**config.mk**
```make
export PLATFORM = ihp-sg13g2
export DESIGN_NAME = uart_tx_scheduler
export DESIGN_NICKNAME = d
export VERILOG_FILES = /design/src/rtl/uart_pkg.sv /design/src/rtl/uart_bit_timer.sv /design/src/rtl/uart_tx_scheduler.sv
export SDC_FILE = /design/constraint.sdc
export NUM_CORES = 1
export LEC_CHECK = 0
export ABC_AREA = 1
export BUFFER_PORTS_ARGS = -buffer_cell sg13g2_buf_1
export CORE_UTILIZATION = 47
export DETAILED_ROUTE_END_ITERATION = 12
export PLACE_DENSITY_LB_ADDON = 0.08
export SLEW_MARGIN = 5
export SYNTH_ARGS = -nofsm -noshare
export SYNTH_HDL_FRONTEND = slang
export SYNTH_SLANG_ARGS = --single-unit
```
**constraint.sdc**
```tcl
create_clock -name clk -period 3.55 [get_ports clk]
set_clock_uncertainty 0.2 [all_clocks]
set_input_delay 0.1775 -clock clk [delete_from_list [all_inputs] [get_ports clk]]
set_output_delay 0.1775 -clock clk [all_outputs]
set_load 0.01 [all_outputs]
```
**src/rtl/uart_pkg.sv**
```systemverilog
// Shared types and constants for the round-robin UART transmit scheduler.
package uart_pkg;

  typedef enum logic [1:0] {
    IDLE  = 2'd0,
    START = 2'd1,
    DATA  = 2'd2,
    STOP  = 2'd3
  } state_t;

  localparam int DEFAULT_BIT_CYCLES = 5208;
  localparam int FRAME_BITS         = 10;

  // Round-robin successor of a requester index.
  function automatic int rr_next(input int idx, input int num_req);
    return (idx + 1) % num_req;
  endfunction

endpackage

```
**src/rtl/uart_bit_timer.sv**
```systemverilog
// Serial bit-period timer: counts 0..BIT_CYCLES-1, wrapping, with done high on the last count.
module uart_bit_timer
  import uart_pkg::*;
#(
  parameter int BIT_CYCLES = DEFAULT_BIT_CYCLES
) (
  input  logic clk,
  input  logic clr,
  output logic done
);

  localparam int            CW   = (BIT_CYCLES > 1) ? $clog2(BIT_CYCLES) : 1;
  localparam logic [CW-1:0] LAST = CW'(BIT_CYCLES - 1);

  logic [CW-1:0] count_r;

  // Bit-period counter, held at zero while cleared.
  always_ff @(posedge clk) begin
    if (clr) begin
      count_r <= {CW{1'b0}};
    end else if (count_r == LAST) begin
      count_r <= {CW{1'b0}};
    end else begin
      count_r <= count_r + CW'(1);
    end
  end

  assign done = (count_r == LAST);

endmodule

```
**src/rtl/uart_tx_scheduler.sv**
```systemverilog
// Round-robin arbiter feeding a single 8N1 UART transmitter; one byte accepted per IDLE cycle.
module uart_tx_scheduler
  import uart_pkg::*;
#(
  parameter int NUM_REQ    = 4,
  parameter int BIT_CYCLES = DEFAULT_BIT_CYCLES
) (
  input  logic                       clk,
  input  logic                       rst,
  input  logic [NUM_REQ-1:0]         req,
  input  logic [NUM_REQ*8-1:0]       din,
  output logic [NUM_REQ-1:0]         ack,
  output logic                       tx,
  output logic                       busy,
  output logic [$clog2(NUM_REQ)-1:0] grant_id
);

  localparam int                 IDW     = $clog2(NUM_REQ);
  localparam logic [IDW-1:0]     LAST_ID = IDW'(NUM_REQ - 1);
  localparam logic [IDW-1:0]     ID_ZERO = {IDW{1'b0}};
  localparam logic [IDW-1:0]     ID_ONE  = IDW'(1);
  localparam logic [NUM_REQ-1:0] ONE_HOT = NUM_REQ'(1);

  state_t               state_r;
  state_t               state_next_s;
  logic [2:0]           bit_idx_r;
  logic [2:0]           bit_idx_next_s;
  logic [7:0]           byte_r;
  logic [IDW-1:0]       prio_r;
  logic [IDW-1:0]       grant_id_r;
  logic [IDW-1:0]       win_id_s;
  logic                 win_found_s;
  logic                 take_s;
  logic [NUM_REQ-1:0]   ack_r;
  logic [NUM_REQ-1:0]   ack_next_s;
  logic                 tx_r;
  logic                 tx_next_s;
  logic                 busy_r;
  logic                 bit_done_s;
  logic                 timer_clr_s;

  // Timer is held clear in IDLE so START always begins a full bit period.
  assign timer_clr_s = rst || (state_r == IDLE);

  uart_bit_timer #(
    .BIT_CYCLES(BIT_CYCLES)
  ) u_bit_timer (
    .clk (clk),
    .clr (timer_clr_s),
    .done(bit_done_s)
  );

  // Round-robin search beginning at the current priority pointer.
  always_comb begin
    logic [IDW-1:0] cand;
    win_found_s = 1'b0;
    win_id_s    = ID_ZERO;
    cand        = prio_r;
    for (int k = 0; k < NUM_REQ; k++) begin
      if (!win_found_s && req[cand]) begin
        win_found_s = 1'b1;
        win_id_s    = cand;
      end else begin
        win_id_s = win_id_s;
      end
      cand = (cand == LAST_ID) ? ID_ZERO : cand + ID_ONE;
    end
  end

  assign take_s = (state_r == IDLE) && win_found_s;

  // Next-state and bit-index logic.
  always_comb begin
    state_next_s   = state_r;
    bit_idx_next_s = bit_idx_r;
    case (state_r)
      IDLE: begin
        if (take_s) begin
          state_next_s = START;
        end else begin
          state_next_s = IDLE;
        end
      end
      START: begin
        if (bit_done_s) begin
          state_next_s   = DATA;
          bit_idx_next_s = 3'd0;
        end else begin
          state_next_s = START;
        end
      end
      DATA: begin
        if (bit_done_s) begin
          if (bit_idx_r == 3'd7) begin
            state_next_s   = STOP;
            bit_idx_next_s = 3'd0;
          end else begin
            bit_idx_next_s = bit_idx_r + 3'd1;
          end
        end else begin
          state_next_s = DATA;
        end
      end
      STOP: begin
        if (bit_done_s) begin
          state_next_s = IDLE;
        end else begin
          state_next_s = STOP;
        end
      end
      default: begin
        state_next_s   = IDLE;
        bit_idx_next_s = 3'd0;
      end
    endcase
  end

  // Output values for the coming cycle, registered below.
  always_comb begin
    tx_next_s  = 1'b1;
    ack_next_s = {NUM_REQ{1'b0}};
    case (state_next_s)
      START:   tx_next_s = 1'b0;
      DATA:    tx_next_s = byte_r[bit_idx_next_s];
      STOP:    tx_next_s = 1'b1;
      IDLE:    tx_next_s = 1'b1;
      default: tx_next_s = 1'b1;
    endcase
    if (take_s) begin
      ack_next_s = ONE_HOT << win_id_s;
    end else begin
      ack_next_s = {NUM_REQ{1'b0}};
    end
  end

  // State, datapath and registered outputs.
  always_ff @(posedge clk) begin
    if (rst) begin
      state_r    <= IDLE;
      bit_idx_r  <= 3'd0;
      byte_r     <= 8'h00;
      prio_r     <= ID_ZERO;
      grant_id_r <= ID_ZERO;
      ack_r      <= {NUM_REQ{1'b0}};
      tx_r       <= 1'b1;
      busy_r     <= 1'b0;
    end else begin
      state_r   <= state_next_s;
      bit_idx_r <= bit_idx_next_s;
      ack_r     <= ack_next_s;
      tx_r      <= tx_next_s;
      busy_r    <= (state_next_s != IDLE);
      if (take_s) begin
        grant_id_r <= win_id_s;
        prio_r     <= IDW'(rr_next(int'(win_id_s), NUM_REQ));
        byte_r     <= din[{win_id_s, 3'b000} +: 8];
      end else begin
        grant_id_r <= grant_id_r;
        prio_r     <= prio_r;
        byte_r     <= byte_r;
      end
    end
  end

  assign ack      = ack_r;
  assign tx       = tx_r;
  assign busy     = busy_r;
  assign grant_id = grant_id_r;

endmodule

```
# ---- Word-level counts from Yosys, hierarchy flattened
# Index checks and enable logic that the tools add are counted.
dict set report word_totals {
  wordCells 80
  ram_bits 0
  out_inout_bits 8
  latchBits 0
  memories 0
  register_bits 36
  romBits 0
}
dict set report classes {
  n_eq_ne 11
  n_bitwise 1
  magnitude_cmp 5
  multipliers 0
  addsub 6
  n_div 0
  shifts 2
  reduce_logical 14
  n_mux 32
}
# operator n
set op_table {}
lappend op_table {{32-bit by 6-bit indexed part select with 8-bit output} 1}
lappend op_table {{2-bit 2-to-1 mux} 11}
lappend op_table {{2-bit equality test (second input constant)} 7}
lappend op_table {{13-bit by 1-bit adder with 13-bit output (second input constant)} 1}
lappend op_table {{13-bit equality test (second input constant)} 1}
lappend op_table {{2-bit by 3-bit less-than comparator with 1-bit output (second input constant)} 4}
lappend op_table {{1-bit 2-to-1 mux} 10}
lappend op_table {{3-bit 2-to-1 mux} 3}
lappend op_table {{2-bit by 1-bit adder with 2-bit output (second input constant)} 4}
lappend op_table {{1-bit binary-select mux with 2-bit select} 4}
lappend op_table {{2-bit one-hot mux with 4 select lines} 1}
lappend op_table {{3-bit one-hot mux with 2 select lines} 1}
lappend op_table {{2-bit OR reduction} 3}
lappend op_table {{2-bit by 1-bit equality test with 1-bit output (second input constant)} 2}
lappend op_table {{1-bit logical AND} 4}
lappend op_table {{2-bit zero test} 2}
lappend op_table {{3-bit by 4-bit less-than comparator with 1-bit output (second input constant)} 1}
lappend op_table {{1-bit by 2-bit left shift with 4-bit output (first input constant)} 1}
lappend op_table {{3-bit by 1-bit adder with 3-bit output (second input constant)} 1}
lappend op_table {{1-bit binary-select mux with 3-bit select} 1}
lappend op_table {{3-bit equality test (second input constant)} 1}
lappend op_table {{1-bit zero test} 3}
lappend op_table {{1-bit one-hot mux with 3 select lines} 1}
lappend op_table {{2-bit nonzero test} 1}
lappend op_table {{other kinds (2)} 2}

# ---- Logic depth before layout (Yosys ltp)
# Gate-level depths: netlist (run 1).
dict set report logic_depth {
  word_depth 18
  mapped_depth 16
  depth_no_buf 16
}

# ---- Cells and area by module
# A second synthesis (run 1) with hierarchy kept.
dict set report unflattened {
  cells_unflattened 317
  area_unflattened_um2 4142.2
}
# mod area_each_um2 n_inst seq_area_each_um2 cells_each
set modules_own_cells {}
lappend modules_own_cells {uart_tx_scheduler 3042.7 1 1126.7 246}
lappend modules_own_cells {uart_bit_timer 1099.5 1 636.9 71}

# ---- Worst setup path before layout (run 1)
# OpenSTA, ideal clock, no wires.
dict set report synth_path {
  path_kind {register to register}
  from {register prio_r[0]}
  to {register byte_r[0]}
  setup_ns 0.119
  stages_incl_launch_ff 13
  arrival_time_ns 1.126
  path_slack_ns 2.105
  required_ns 3.231
  path_cell_list {dfrbpq_1 > buf_16 > o21ai_1 > nor2_2 > nor2_2 > inv_1 > o21ai_1 > nand2_1 > nand2b_2 > buf_8 > nand3_1 > nand3_1 > nand2_1}
}
dict set report synth_via {
  elab_chain_cells 13
  elab_cells_between_ends 33
  cone_classes {add/sub (3); eq/ne (3); shift (1); mux (19); reduce/logical (7)}
}
# element line
set synth_lines {}
lappend synth_lines {{start, declared} uart_tx_scheduler.sv:29} ;# logic [IDW-1:0] prio_r;
lappend synth_lines {{start signal, assigned} uart_tx_scheduler.sv:155} ;# prio_r <= IDW'(rr_next(int'(win_id_s), NUM_REQ));
lappend synth_lines {{start signal, assigned} uart_tx_scheduler.sv:159} ;# prio_r <= prio_r;
lappend synth_lines {{branches (longest 13 deep; another with 2-bit by 1-bit adder with 2-bit output)} -}
lappend synth_lines {{end signal, assigned} uart_tx_scheduler.sv:156} ;# byte_r <= din[{win_id_s, 3'b000} +: 8];
lappend synth_lines {{end signal, assigned} uart_tx_scheduler.sv:160} ;# byte_r <= byte_r;
lappend synth_lines {{end, declared} uart_tx_scheduler.sv:28} ;# logic [7:0] byte_r;
# Parallel ways; which one is timed is not known. The select of a mux whose other input is x is not followed.
# A chain may end at the register's enable or synchronous reset.

# ---- Final worst setup path (run 1)
dict set report layout_path {
  from {register prio_r[0]}
  to {register byte_r[1]}
}
# Same word-level chain as after synthesis.

==> results_dict.tcl, run 1 <==
set metrics [dict create \
    rows 23 \
    ys_types 28 \
    hold_viol_final 0 \
    required_ps 3460 \
    vias_per_cell 5.06 \
    grt_max_degree 9 \
    synthSimpleGateAreaFrac 0.401 \
    tap_cells 0 \
    p_per_area_nw_per_um2 292 \
    place_worst_setup_slack_ps 1680 \
    setup_violations 0 \
    fin_area_um2 4620 \
    reg2reg_depth 15 \
    die_x_um 127 \
    dpl_cell_area_um2 4450 \
    post_cts_resized 0 \
    antenna_found_initial 0 \
    clock_latency_ps 220 \
    startpoint "prio_r[0]$_SDFFE_PP0P_" \
    maxSlewHeadroom 0.871 \
    final.setup.tns_ps 0 \
    ant_nets 0 \
    rr_startpoint "prio_r[0]$_SDFFE_PP0P_" \
    cts_tree "done" \
    synthesis.instances 281 \
    synth-seq-cells 36 \
    io_buffers 45 \
    max_freq_ghz 0.526 \
    syn_to_final_growth_pct 17.2 \
    io_pins 46 \
    gp_congestion 0.587 \
    grt_usage 0.0598 \
    clk_pin_slew_ps 40 \
    n_fill_cell 474 \
    coreArea_um2 7930 \
    outcome "complete, no violations" \
    grt_pass1_wl_um 10800 \
    path_cells "buf_1 -> nor2_1 -> a21oi_1 -> nor2_1 -> inv_1 -> nand3_1 -> nand2_1 -> nand2_2 -> inv_4 -> buf_1 -> buf_1 -> nand2_1 -> nand3_1 -> nand3_1 -> nand2_1" \
    path_max_fanout 8 \
    synth_warnings 1 \
    period_share 0.535 \
    fin_crit_ps 1900 \
    worst_pin_slew_ps 324 \
    place_inst 364 \
    numCtsBuffers 9 \
    die_area_um2 16000 \
    cts.sinks 36 \
    synth_compound_area_frac 0.0562 \
    critPathLaunchType "register" \
    critPathCaptureType "register" \
    overflow 0 \
    synth_top_area_cell "dfrbpq_1" \
    endpoint "byte_r[1]$_SDFFE_PP0P_" \
    syn_avg_cell_area_um2 14.0 \
    ir_worst_vdd_mv 3.68 \
    cp.arrival_ps 1810 \
    finalPower_mw 1.35 \
    cts_root_buf "buf_4" \
    maxCapViolCount 0 \
    cp_slowest_cell "dfrbpq_1" \
    finalWorstSetupSlack_ps 1650 \
    fin_cells 378 \
    initial_core_util 0.497 \
    grt_pass1_vias 2020 \
    nets 414 \
    diodes 0 \
    synthTopCellsByArea "dfrbpq_1 45%, nand2_1 12%, nand3_1 8.8%, nor2_1 5.3%, nand2_2 3.6%" \
    yosys.area.top_type_share 0.448 \
    drv_fanout 0 \
    drive_gt1_frac 0.111 \
    die_y_um 127 \
    drt-total-wl_um 6360 \
    vias 1914 \
    clockBufferDepth 2 \
    synth_comb_area_leader "simple AND/OR/NAND/NOR gates" \
    p_leak_nw 220 \
    critPathMaxStageDelay_ps 240 \
    yosysSeqAreaShare 0.448 \
    maxSlewViolCount 0 \
    drcViolationCount 0 \
    rsz0062_at_grt "no" \
    reg2reg_to "byte_r[1]$_SDFFE_PP0P_" \
    drt-wirelength-per-cell_um 16.8 \
    min_path_type "input port to register" \
    synthMuxAreaShare 0 \
    dp_hpwl_um 5300 \
    regToRegSetupSlack_ps 1650 \
    path_class "register to register" \
    synth-xor-area-share 0.0147 \
    htreeDepth 3 \
    syn_area_um2 3940 \
    drt_first_iter_violations 43 \
    firstDrtPassIters 4 \
]
==> Yosys cell counts <==
master / number
buf_16: 1
nor2_2: 3
and2_1: 1
nor2_1: 29
buf_4: 1
buf_8: 3
a21oi_1: 10
nor2b_1: 4
inv_2: 3
nand3_1: 38
nor3_1: 10
tiehi: 1
inv_1: 22
nand3b_1: 4
nand2_1: 67
nand2b_1: 5
a21oi_2: 4
nor3_2: 2
buf_1: 2
o21ai_1: 8
inv_4: 2
dfrbpq_1: 36
nand4_1: 2
nor2b_2: 5
nand2_2: 13
xor2_1: 1
xnor2_1: 3
nand2b_2: 1
==> stage by stage <==
step	hold slack, ps	utilization
finish	28.3	0.582
global route	30.3	0.582
CTS	14.4	0.582
detailed placement	77.7	0.561
global placement	76.2	0.561
floorplan	30.2	-
==> cells in the final DEF, fill, tap and decap left out <==
master / instances
nand2b_2: 1
and2_1: 1
nand2b_1: 5
buf_4: 9
nand3_1: 38
a21oi_1: 10
nor3_2: 2
buf_1: 55
nand4_1: 2
nor2_1: 29
inv_4: 2
dfrbpq_1: 36
inv_2: 3
dlygate4sd3_1: 1
nor2_2: 3
nand3b_1: 4
a21oi_2: 4
nand2_2: 13
xnor2_1: 3
o21ai_1: 8
nand2_1: 67
nor2b_2: 5
nor2b_1: 4
tiehi: 36
xor2_1: 1
inv_1: 26
nor3_1: 10
==> sequential cells by signal, summed over array words and instances, names as in the netlist <==
name,count
state_r,2
bit_idx_r,3
tx,1
byte_r,8
grant_id,2
prio_r,2
u_bit_timer.count_r,13
busy,1
ack,4
==> worst min path at each step <==
| stage | slack [ps] | startpoint | depth (start not counted) | end |
|---|---|---|---|---|
| 2_1_floorplan | 30 | rst | 1 | bit_idx_r[0]$_SDFF_PP0_ |
| 3_3_place_gp | 80 | u_bit_timer.count_r[0]$_SDFF_PP0_ | 1 | u_bit_timer.count_r[0]$_SDFF_PP0_ |
| 3_5_place_dp | 80 | u_bit_timer.count_r[0]$_SDFF_PP0_ | 1 | u_bit_timer.count_r[0]$_SDFF_PP0_ |
| 4_1_cts | 10 | din[9] | 5 | byte_r[1]$_SDFFE_PP0P_ |
| 5_1_grt | 30 | din[28] | 5 | byte_r[4]$_SDFFE_PP0P_ |
| 6_report | 30 | din[15] | 5 | byte_r[7]$_SDFFE_PP0P_ |
==> final cells by class <==
type / instances / area, um^2 / area share
multi-input cells: 210 / 1860 / 0.403
clock inverters: 4 / 21.8 / 0.00472
flip-flops and latches: 36 / 1760 / 0.382
repair buffers: 56 / 415 / 0.0900
tie cells: 36 / 261 / 0.0566
clock buffers: 9 / 131 / 0.0283
inverters: 27 / 163 / 0.0354
==> critical path, delay by kind of cell (launching register included) <==
family                 cells  cell delay (ps)
DFF                        1              240
AOI/OAI and AO/OA          1              110
buffers and inverters      5              580
and+or+nand+nor            9              640
==> kinds of logic after synthesis <==
kind of cell | count (synthesis)
buf+inv | 34
flops | 36
simple gates | 184
compound gates | 22
other cells | 1
xor+xnor | 4
==> metal layers <==
metal   part of all wire  global-route usage  wire length (um)  vias up
Metal1                 -                   -                 -     1083
Metal3              0.47              0.0972              2970       12
Metal5                 0                   0                 0        -
Metal2              0.52               0.148              3340      819
Metal4            0.0083                   0                53        0
==> report_power, final <==
part           switching, mW  internal [mW]
Combinational          0.309          0.181
Clock                 0.0936         0.0961
Sequential            0.0228          0.647
==> timing repair <==
item,in CTS,in global routing
hold endpoints to repair,5,0
hold buffers,1,0
setup buffers,0,0
No activity file was read; power rests on OpenSTA's default activity.
==> inputs of run 2 (changes only) <==
==> constraint.sdc (replaced) <==
create_clock -name clk -period 1.63 [get_ports clk]
set_clock_uncertainty 0.2 [all_clocks]
set_input_delay 0.0815 -clock clk [delete_from_list [all_inputs] [get_ports clk]]
set_output_delay 0.0815 -clock clk [all_outputs]
set_load 0.01 [all_outputs]
==> results_dict.tcl, run 2 (synthesis results as in run 1) <==
set metrics [dict create \
    cts_root_buf "buf_4" \
    cp.arrival_ps 1560 \
    grt_usage 0.0742 \
    clk_pin_slew_ps 40 \
    ir_worst_vdd_mv 9.55 \
    drt-total-wl_um 8290 \
    critPathLaunchType "register" \
    cts.sinks 36 \
    tap_cells 0 \
    power_frac_comb 0.462 \
    cts_tree "done" \
    reg2reg_to "byte_r[2]$_SDFFE_PP0P_" \
    worst_pin_slew_ps 275 \
    gp_congestion 0.572 \
    rows 23 \
    p_per_area_nw_per_um2 631 \
    initial_core_util 0.497 \
    required_ps 1540 \
    final.setup.tns_ps -24.4 \
    switching_share 0.316 \
    grt_max_degree 9 \
    die_x_um 127 \
    violations "negative setup slack" \
    drive_gt1_frac 0.148 \
    wl_metal3_um 3480 \
    finalPower_mw 3.48 \
    place_inst 370 \
    rsz0062_at_grt "yes" \
    clock_latency_ps 220 \
    syn_to_final_growth_pct 39.8 \
    grt_pass1_vias 2283 \
    firstDrtPassIters 4 \
    power_frac_seq 0.419 \
    maxSlewViolCount 0 \
    largest_reg_flops 13 \
    die_area_um2 16000 \
    vias_per_cell 5.05 \
    n_fill_cell 386 \
    p_int_mw 2.38 \
    nets 474 \
    io_buffers 45 \
    finalWorstSetupSlack_ps -19.0 \
    dp_hpwl_um 5260 \
    ant_nets 0 \
    drt_first_iter_violations 108 \
    overflow 0 \
    reg2reg_depth 15 \
    regMostFlops "u_bit_timer.count_r" \
    outcome "complete, but fails checks" \
    antenna_found_initial 0 \
    rr_startpoint "prio_r[0]$_SDFFE_PP0P_" \
    min_to "byte_r[2]$_SDFFE_PP0P_" \
    min_path_type "register to register" \
    diodes 0 \
    critPathCaptureType "register" \
    fin_cells 438 \
    grt_pass1_wl_um 13200 \
    place_worst_setup_slack_ps -21.1 \
    max_freq_ghz 0.606 \
    path_max_fanout 8 \
    post-route-util 0.695 \
    drv_fanout 0 \
    fin_area_um2 5510 \
    final_cell_mix "73 x buf_1, 62 x nand2_1, 38 x nand3_1, 36 x tiehi, 33 x dlygate4sd3_1" \
    maxSlewHeadroom 0.890 \
    wl_metal2_um 4430 \
    regToRegSetupSlack_ps -20 \
    power.switching_mw 1.10 \
    maxCapViolCount 0 \
    htreeDepth 3 \
    wl_metal4_um 380 \
    final_common_cell "buf_1" \
    path_class "register to register" \
    holdPathStages 2 \
    p_leak_nw 188 \
    coreArea_um2 7930 \
    pwr-share-clk 0.119 \
    hold_viol_final 0 \
    setup_violations 2 \
    die_y_um 127 \
    dpl_cell_area_um2 4580 \
    worstHoldStart "byte_r[2]$_SDFFE_PP0P_" \
    period_share 1.01 \
    io_pins 46 \
    drt-wirelength-per-cell_um 18.9 \
    clockBufferDepth 2 \
    drcViolationCount 0 \
    vias 2210 \
    fin_crit_ps 1650 \
    holdWs_ps 90.6 \
    numCtsBuffers 9 \
]
-- run 2: cell count changes in the layout (fill, tap and decap cells not counted) --
cell	delta
buf_1	+18
and2_1	-1
buf_8	+7
nand2_2	+5
dlygate4sd3_1	+32
dfrbpq_2	+5
buf_2	+1
dfrbpq_1	-5
nor2_2	+2
nand2_1	-5
buf_4	+2
nor2_1	-2
and2_2	+1
-- run 2: power by group through the flow --
stage / registers (mW) / logic (mW) / clock network (mW)
2_1_floorplan: 1.48 / 1.02 / 0
3_3_place_gp: 1.47 / 1.26 / 0
3_5_place_dp: 1.47 / 1.29 / 0
4_1_cts: 1.46 / 1.34 / 0.432
5_1_grt: 1.47 / 1.76 / 0.469
6_report: 1.46 / 1.61 / 0.413
-- run 2: worst max path at each step --
stage                                start                     end  slack [ps]  cells past startpoint
global placement    prio_r[0]$_SDFFE_PP0P_  byte_r[7]$_SDFFE_PP0P_          30                     13
finish              prio_r[0]$_SDFFE_PP0P_  byte_r[2]$_SDFFE_PP0P_         -20                     15
floorplan           prio_r[0]$_SDFFE_PP0P_  byte_r[0]$_SDFFE_PP0P_         180                     12
detailed placement  prio_r[0]$_SDFFE_PP0P_  byte_r[3]$_SDFFE_PP0P_         -20                     12
CTS                 prio_r[0]$_SDFFE_PP0P_  byte_r[3]$_SDFFE_PP0P_           4                     12
global route        prio_r[0]$_SDFFE_PP0P_  byte_r[2]$_SDFFE_PP0P_        -130                     14
-- run 2: what timing repair did --
item / 4_1_cts / 5_1_grt
pin swaps: 1 / 10
hold buffers: 33 / 0
setup buffers: 0 / 22
gates resized for setup: 1 / 18
endpoints found under the hold margin: 14 / 0
setup endpoints to repair: 8 / 16
-- run 2: metal layers --
layer	up-vias	part of all wire	track usage
Metal4	0	0.046	0.00564
Metal5	-	0	0
Metal2	947	0.53	0.188
Metal1	1205	-	-
Metal3	58	0.42	0.113
-- run 2: layout make-up --
class                   instances  area, um^2  share of cell area
repair buffers                116        1270               0.231
clock buffers                   9         131              0.0237
flip-flops and latches         36        1770               0.322
inverters                      27         163              0.0296
tie cells                      36         261              0.0474
clock inverters                 4        21.8             0.00395
multi-input cells             210        1890               0.343
-- run 2: critical path, cell delays in order, from the launching register on --
cell,delay (ps)
dfrbpq_2,220
buf_8,90
nor2_1,40
a21oi_1,110
nand2_1,90
nand2_2,60
buf_1,90
a21oi_2,70
nand2_2,30
nand2_2,120
inv_4,70
buf_8,90
nand2_1,60
nand3_1,60
nand3_1,90
nand2_1,40
==> inputs of run 3 (changes only) <==
--- a/config.mk
+++ b/config.mk
@@ -7,7 +7,9 @@
 export LEC_CHECK = 0
 export ABC_AREA = 1
 export BUFFER_PORTS_ARGS = -buffer_cell sg13g2_buf_1
-export CORE_UTILIZATION = 47
+export CELL_PAD_IN_SITES_DETAIL_PLACEMENT = 0
+export CELL_PAD_IN_SITES_GLOBAL_PLACEMENT = 2
+export CORE_UTILIZATION = 31
 export DETAILED_ROUTE_END_ITERATION = 12
 export PLACE_DENSITY_LB_ADDON = 0.08
 export SLEW_MARGIN = 5
==> results_dict.tcl, run 3 (synthesis results as in run 1) <==
set metrics [dict create \
    crit_family "buffers and inverters" \
    numCtsBuffers 9 \
    io_pins 46 \
    fin_cells 443 \
    min_path_type "register to register" \
    rows 29 \
    largest_reg_flops 13 \
    maxSlewHeadroom 0.893 \
    regArea_um2 1780 \
    grt_pass1_wl_um 12300 \
    maxCapViolCount 0 \
    path_cells "xnor2_1 -> buf_1 -> buf_1 -> buf_1 -> buf_1 -> buf_1 -> nand4_1 -> nand2_2 -> buf_1 -> a21oi_2 -> buf_8 -> nand3_1 -> nand3_1 -> nand2_1" \
    switching_share 0.309 \
    final_common_cell "buf_1" \
    final_cell_mix "76 x buf_1, 63 x nand2_1, 38 x nand3_1, 36 x tiehi, 33 x dlygate4sd3_1" \
    maxSlewViolCount 0 \
    required_ps 1540 \
    htreeDepth 3 \
    critPathCaptureType "register" \
    regMostFlops "u_bit_timer.count_r" \
    fin_crit_ps 1570 \
    cp.arrival_ps 1480 \
    p_leak_nw 444 \
    die_x_um 148 \
    vias 2173 \
    setup_violations 0 \
    crit_buf_inv 7 \
    initial_core_util 0.320 \
    multiInputGateArea_um2 1890 \
    cts_root_buf "buf_4" \
    pwr-share-clk 0.122 \
    antenna_found_initial 0 \
    cp_slowest_cell "dfrbpq_2" \
    outcome "complete, no violations" \
    crit_top_cell "buf_1" \
    syn_to_final_growth_pct 40.9 \
    firstDrtPassIters 4 \
    path_class "register to register" \
    dp_hpwl_um 5770 \
    power.switching_mw 1.08 \
    tap_cells 0 \
    drv_fanout 0 \
    finalWorstSetupSlack_ps 60.6 \
    cts.sinks 36 \
    io_buffers 45 \
    diodes 0 \
    cts_tree "done" \
    ir_worst_vdd_mv 8.58 \
    max_freq_ghz 0.637 \
    nets 479 \
    period_share 0.963 \
    coreArea_um2 12300 \
    drt_first_iter_violations 91 \
    drt-wirelength-per-cell_um 17.5 \
    worst_pin_slew_ps 269 \
    n_fill_cell 797 \
    critPathLaunchType "register" \
    vias_per_cell 4.91 \
    place_worst_setup_slack_ps 36.2 \
    hold_viol_final 0 \
    p_per_area_nw_per_um2 628 \
    p_int_mw 2.41 \
    gp_congestion 0.545 \
    overflow 0 \
    power_frac_comb 0.461 \
    grt_pass1_vias 2193 \
    rsz0062_at_grt "yes" \
    clockBufferDepth 2 \
    path_max_fanout 8 \
    place_inst 376 \
    drt-total-wl_um 7770 \
    grt_usage 0.0499 \
    die_y_um 148 \
    die_area_um2 21800 \
    drive_gt1_frac 0.160 \
    clock_latency_ps 230 \
    ant_nets 0 \
    power_frac_seq 0.417 \
    critPathMaxStageDelay_ps 210 \
    drcViolationCount 0 \
    clk_pin_slew_ps 50 \
    finalPower_mw 3.48 \
    grt_max_degree 9 \
]
==> run 3: power by group through the flow <==
stage / clock network [mW] / registers (mW) / logic, mW
2_1_floorplan: 0 / 1.48 / 1.02
3_3_place_gp: 0 / 1.47 / 1.30
3_5_place_dp: 0 / 1.47 / 1.27
4_1_cts: 0.442 / 1.45 / 1.33
5_1_grt: 0.483 / 1.46 / 1.80
6_report: 0.424 / 1.45 / 1.60
==> run 3: layout make-up <==
type,instances,share of cell area
Sequential cell,36,0.320
Timing Repair Buffer,121,0.235
Multi-Input combinational cell,210,0.341
Clock buffer,9,0.0235
Clock inverter,4,0.00392
Inverter,27,0.0297
Tie cell,36,0.0471
==> run 3: layer usage <==
| metal | global-route usage | vias up | wire length, um |
|---|---|---|---|
| Metal3 | 0.0799 | 28 | 3440 |
| Metal1 | - | 1219 | - |
| Metal4 | 0 | 3 | 79 |
| Metal2 | 0.125 | 923 | 4240 |
| Metal5 | 0 | - | 5 |
==> run 3: what timing repair did <==
item / CTS / global route
setup endpoints to repair: 0 / 12
resized for setup: 0 / 23
setup buffers: 0 / 22
hold buffers: 33 / 0
endpoints found under the hold margin: 14 / 0
==> run 3: worst reg2reg max path, stage by stage, from the launching register on <==
cell and delay (ps):
dfrbpq_2 210, xnor2_1 130, buf_1 100, buf_1 60, buf_1 70, buf_1 60, buf_1 70, nand4_1 110
nand2_2 50, buf_1 80, a21oi_2 40, buf_8 90, nand3_1 40, nand3_1 100, nand2_1 50
==> run 3: final timing paths <==
kind / startpoint / end / slack, ps / depth (start not counted)
worst min-delay path: byte_r[5]$_SDFFE_PP0P_ / byte_r[5]$_SDFFE_PP0P_ / 90 / 2
worst max register to register: prio_r[0]$_SDFFE_PP0P_ / byte_r[0]$_SDFFE_PP0P_ / 60 / 14
worst max-delay path: prio_r[0]$_SDFFE_PP0P_ / byte_r[0]$_SDFFE_PP0P_ / 60 / 14
worst min register to register: byte_r[5]$_SDFFE_PP0P_ / byte_r[5]$_SDFFE_PP0P_ / 90 / 2
==> run 3: through the flow <==
stage | hold slack, ps | setup TNS (ps) | instance area (um^2) | util
finish | 90.9 | 0 | 5550 | 0.451
global route | 113 | -646 | 5550 | 0.451
floorplan | -65.8 | 0 | 4190 | -
detailed placement | 80.9 | 0 | 4610 | 0.374
CTS | 93.8 | 0 | 5300 | 0.430
global placement | 77.8 | 0 | 4610 | 0.374
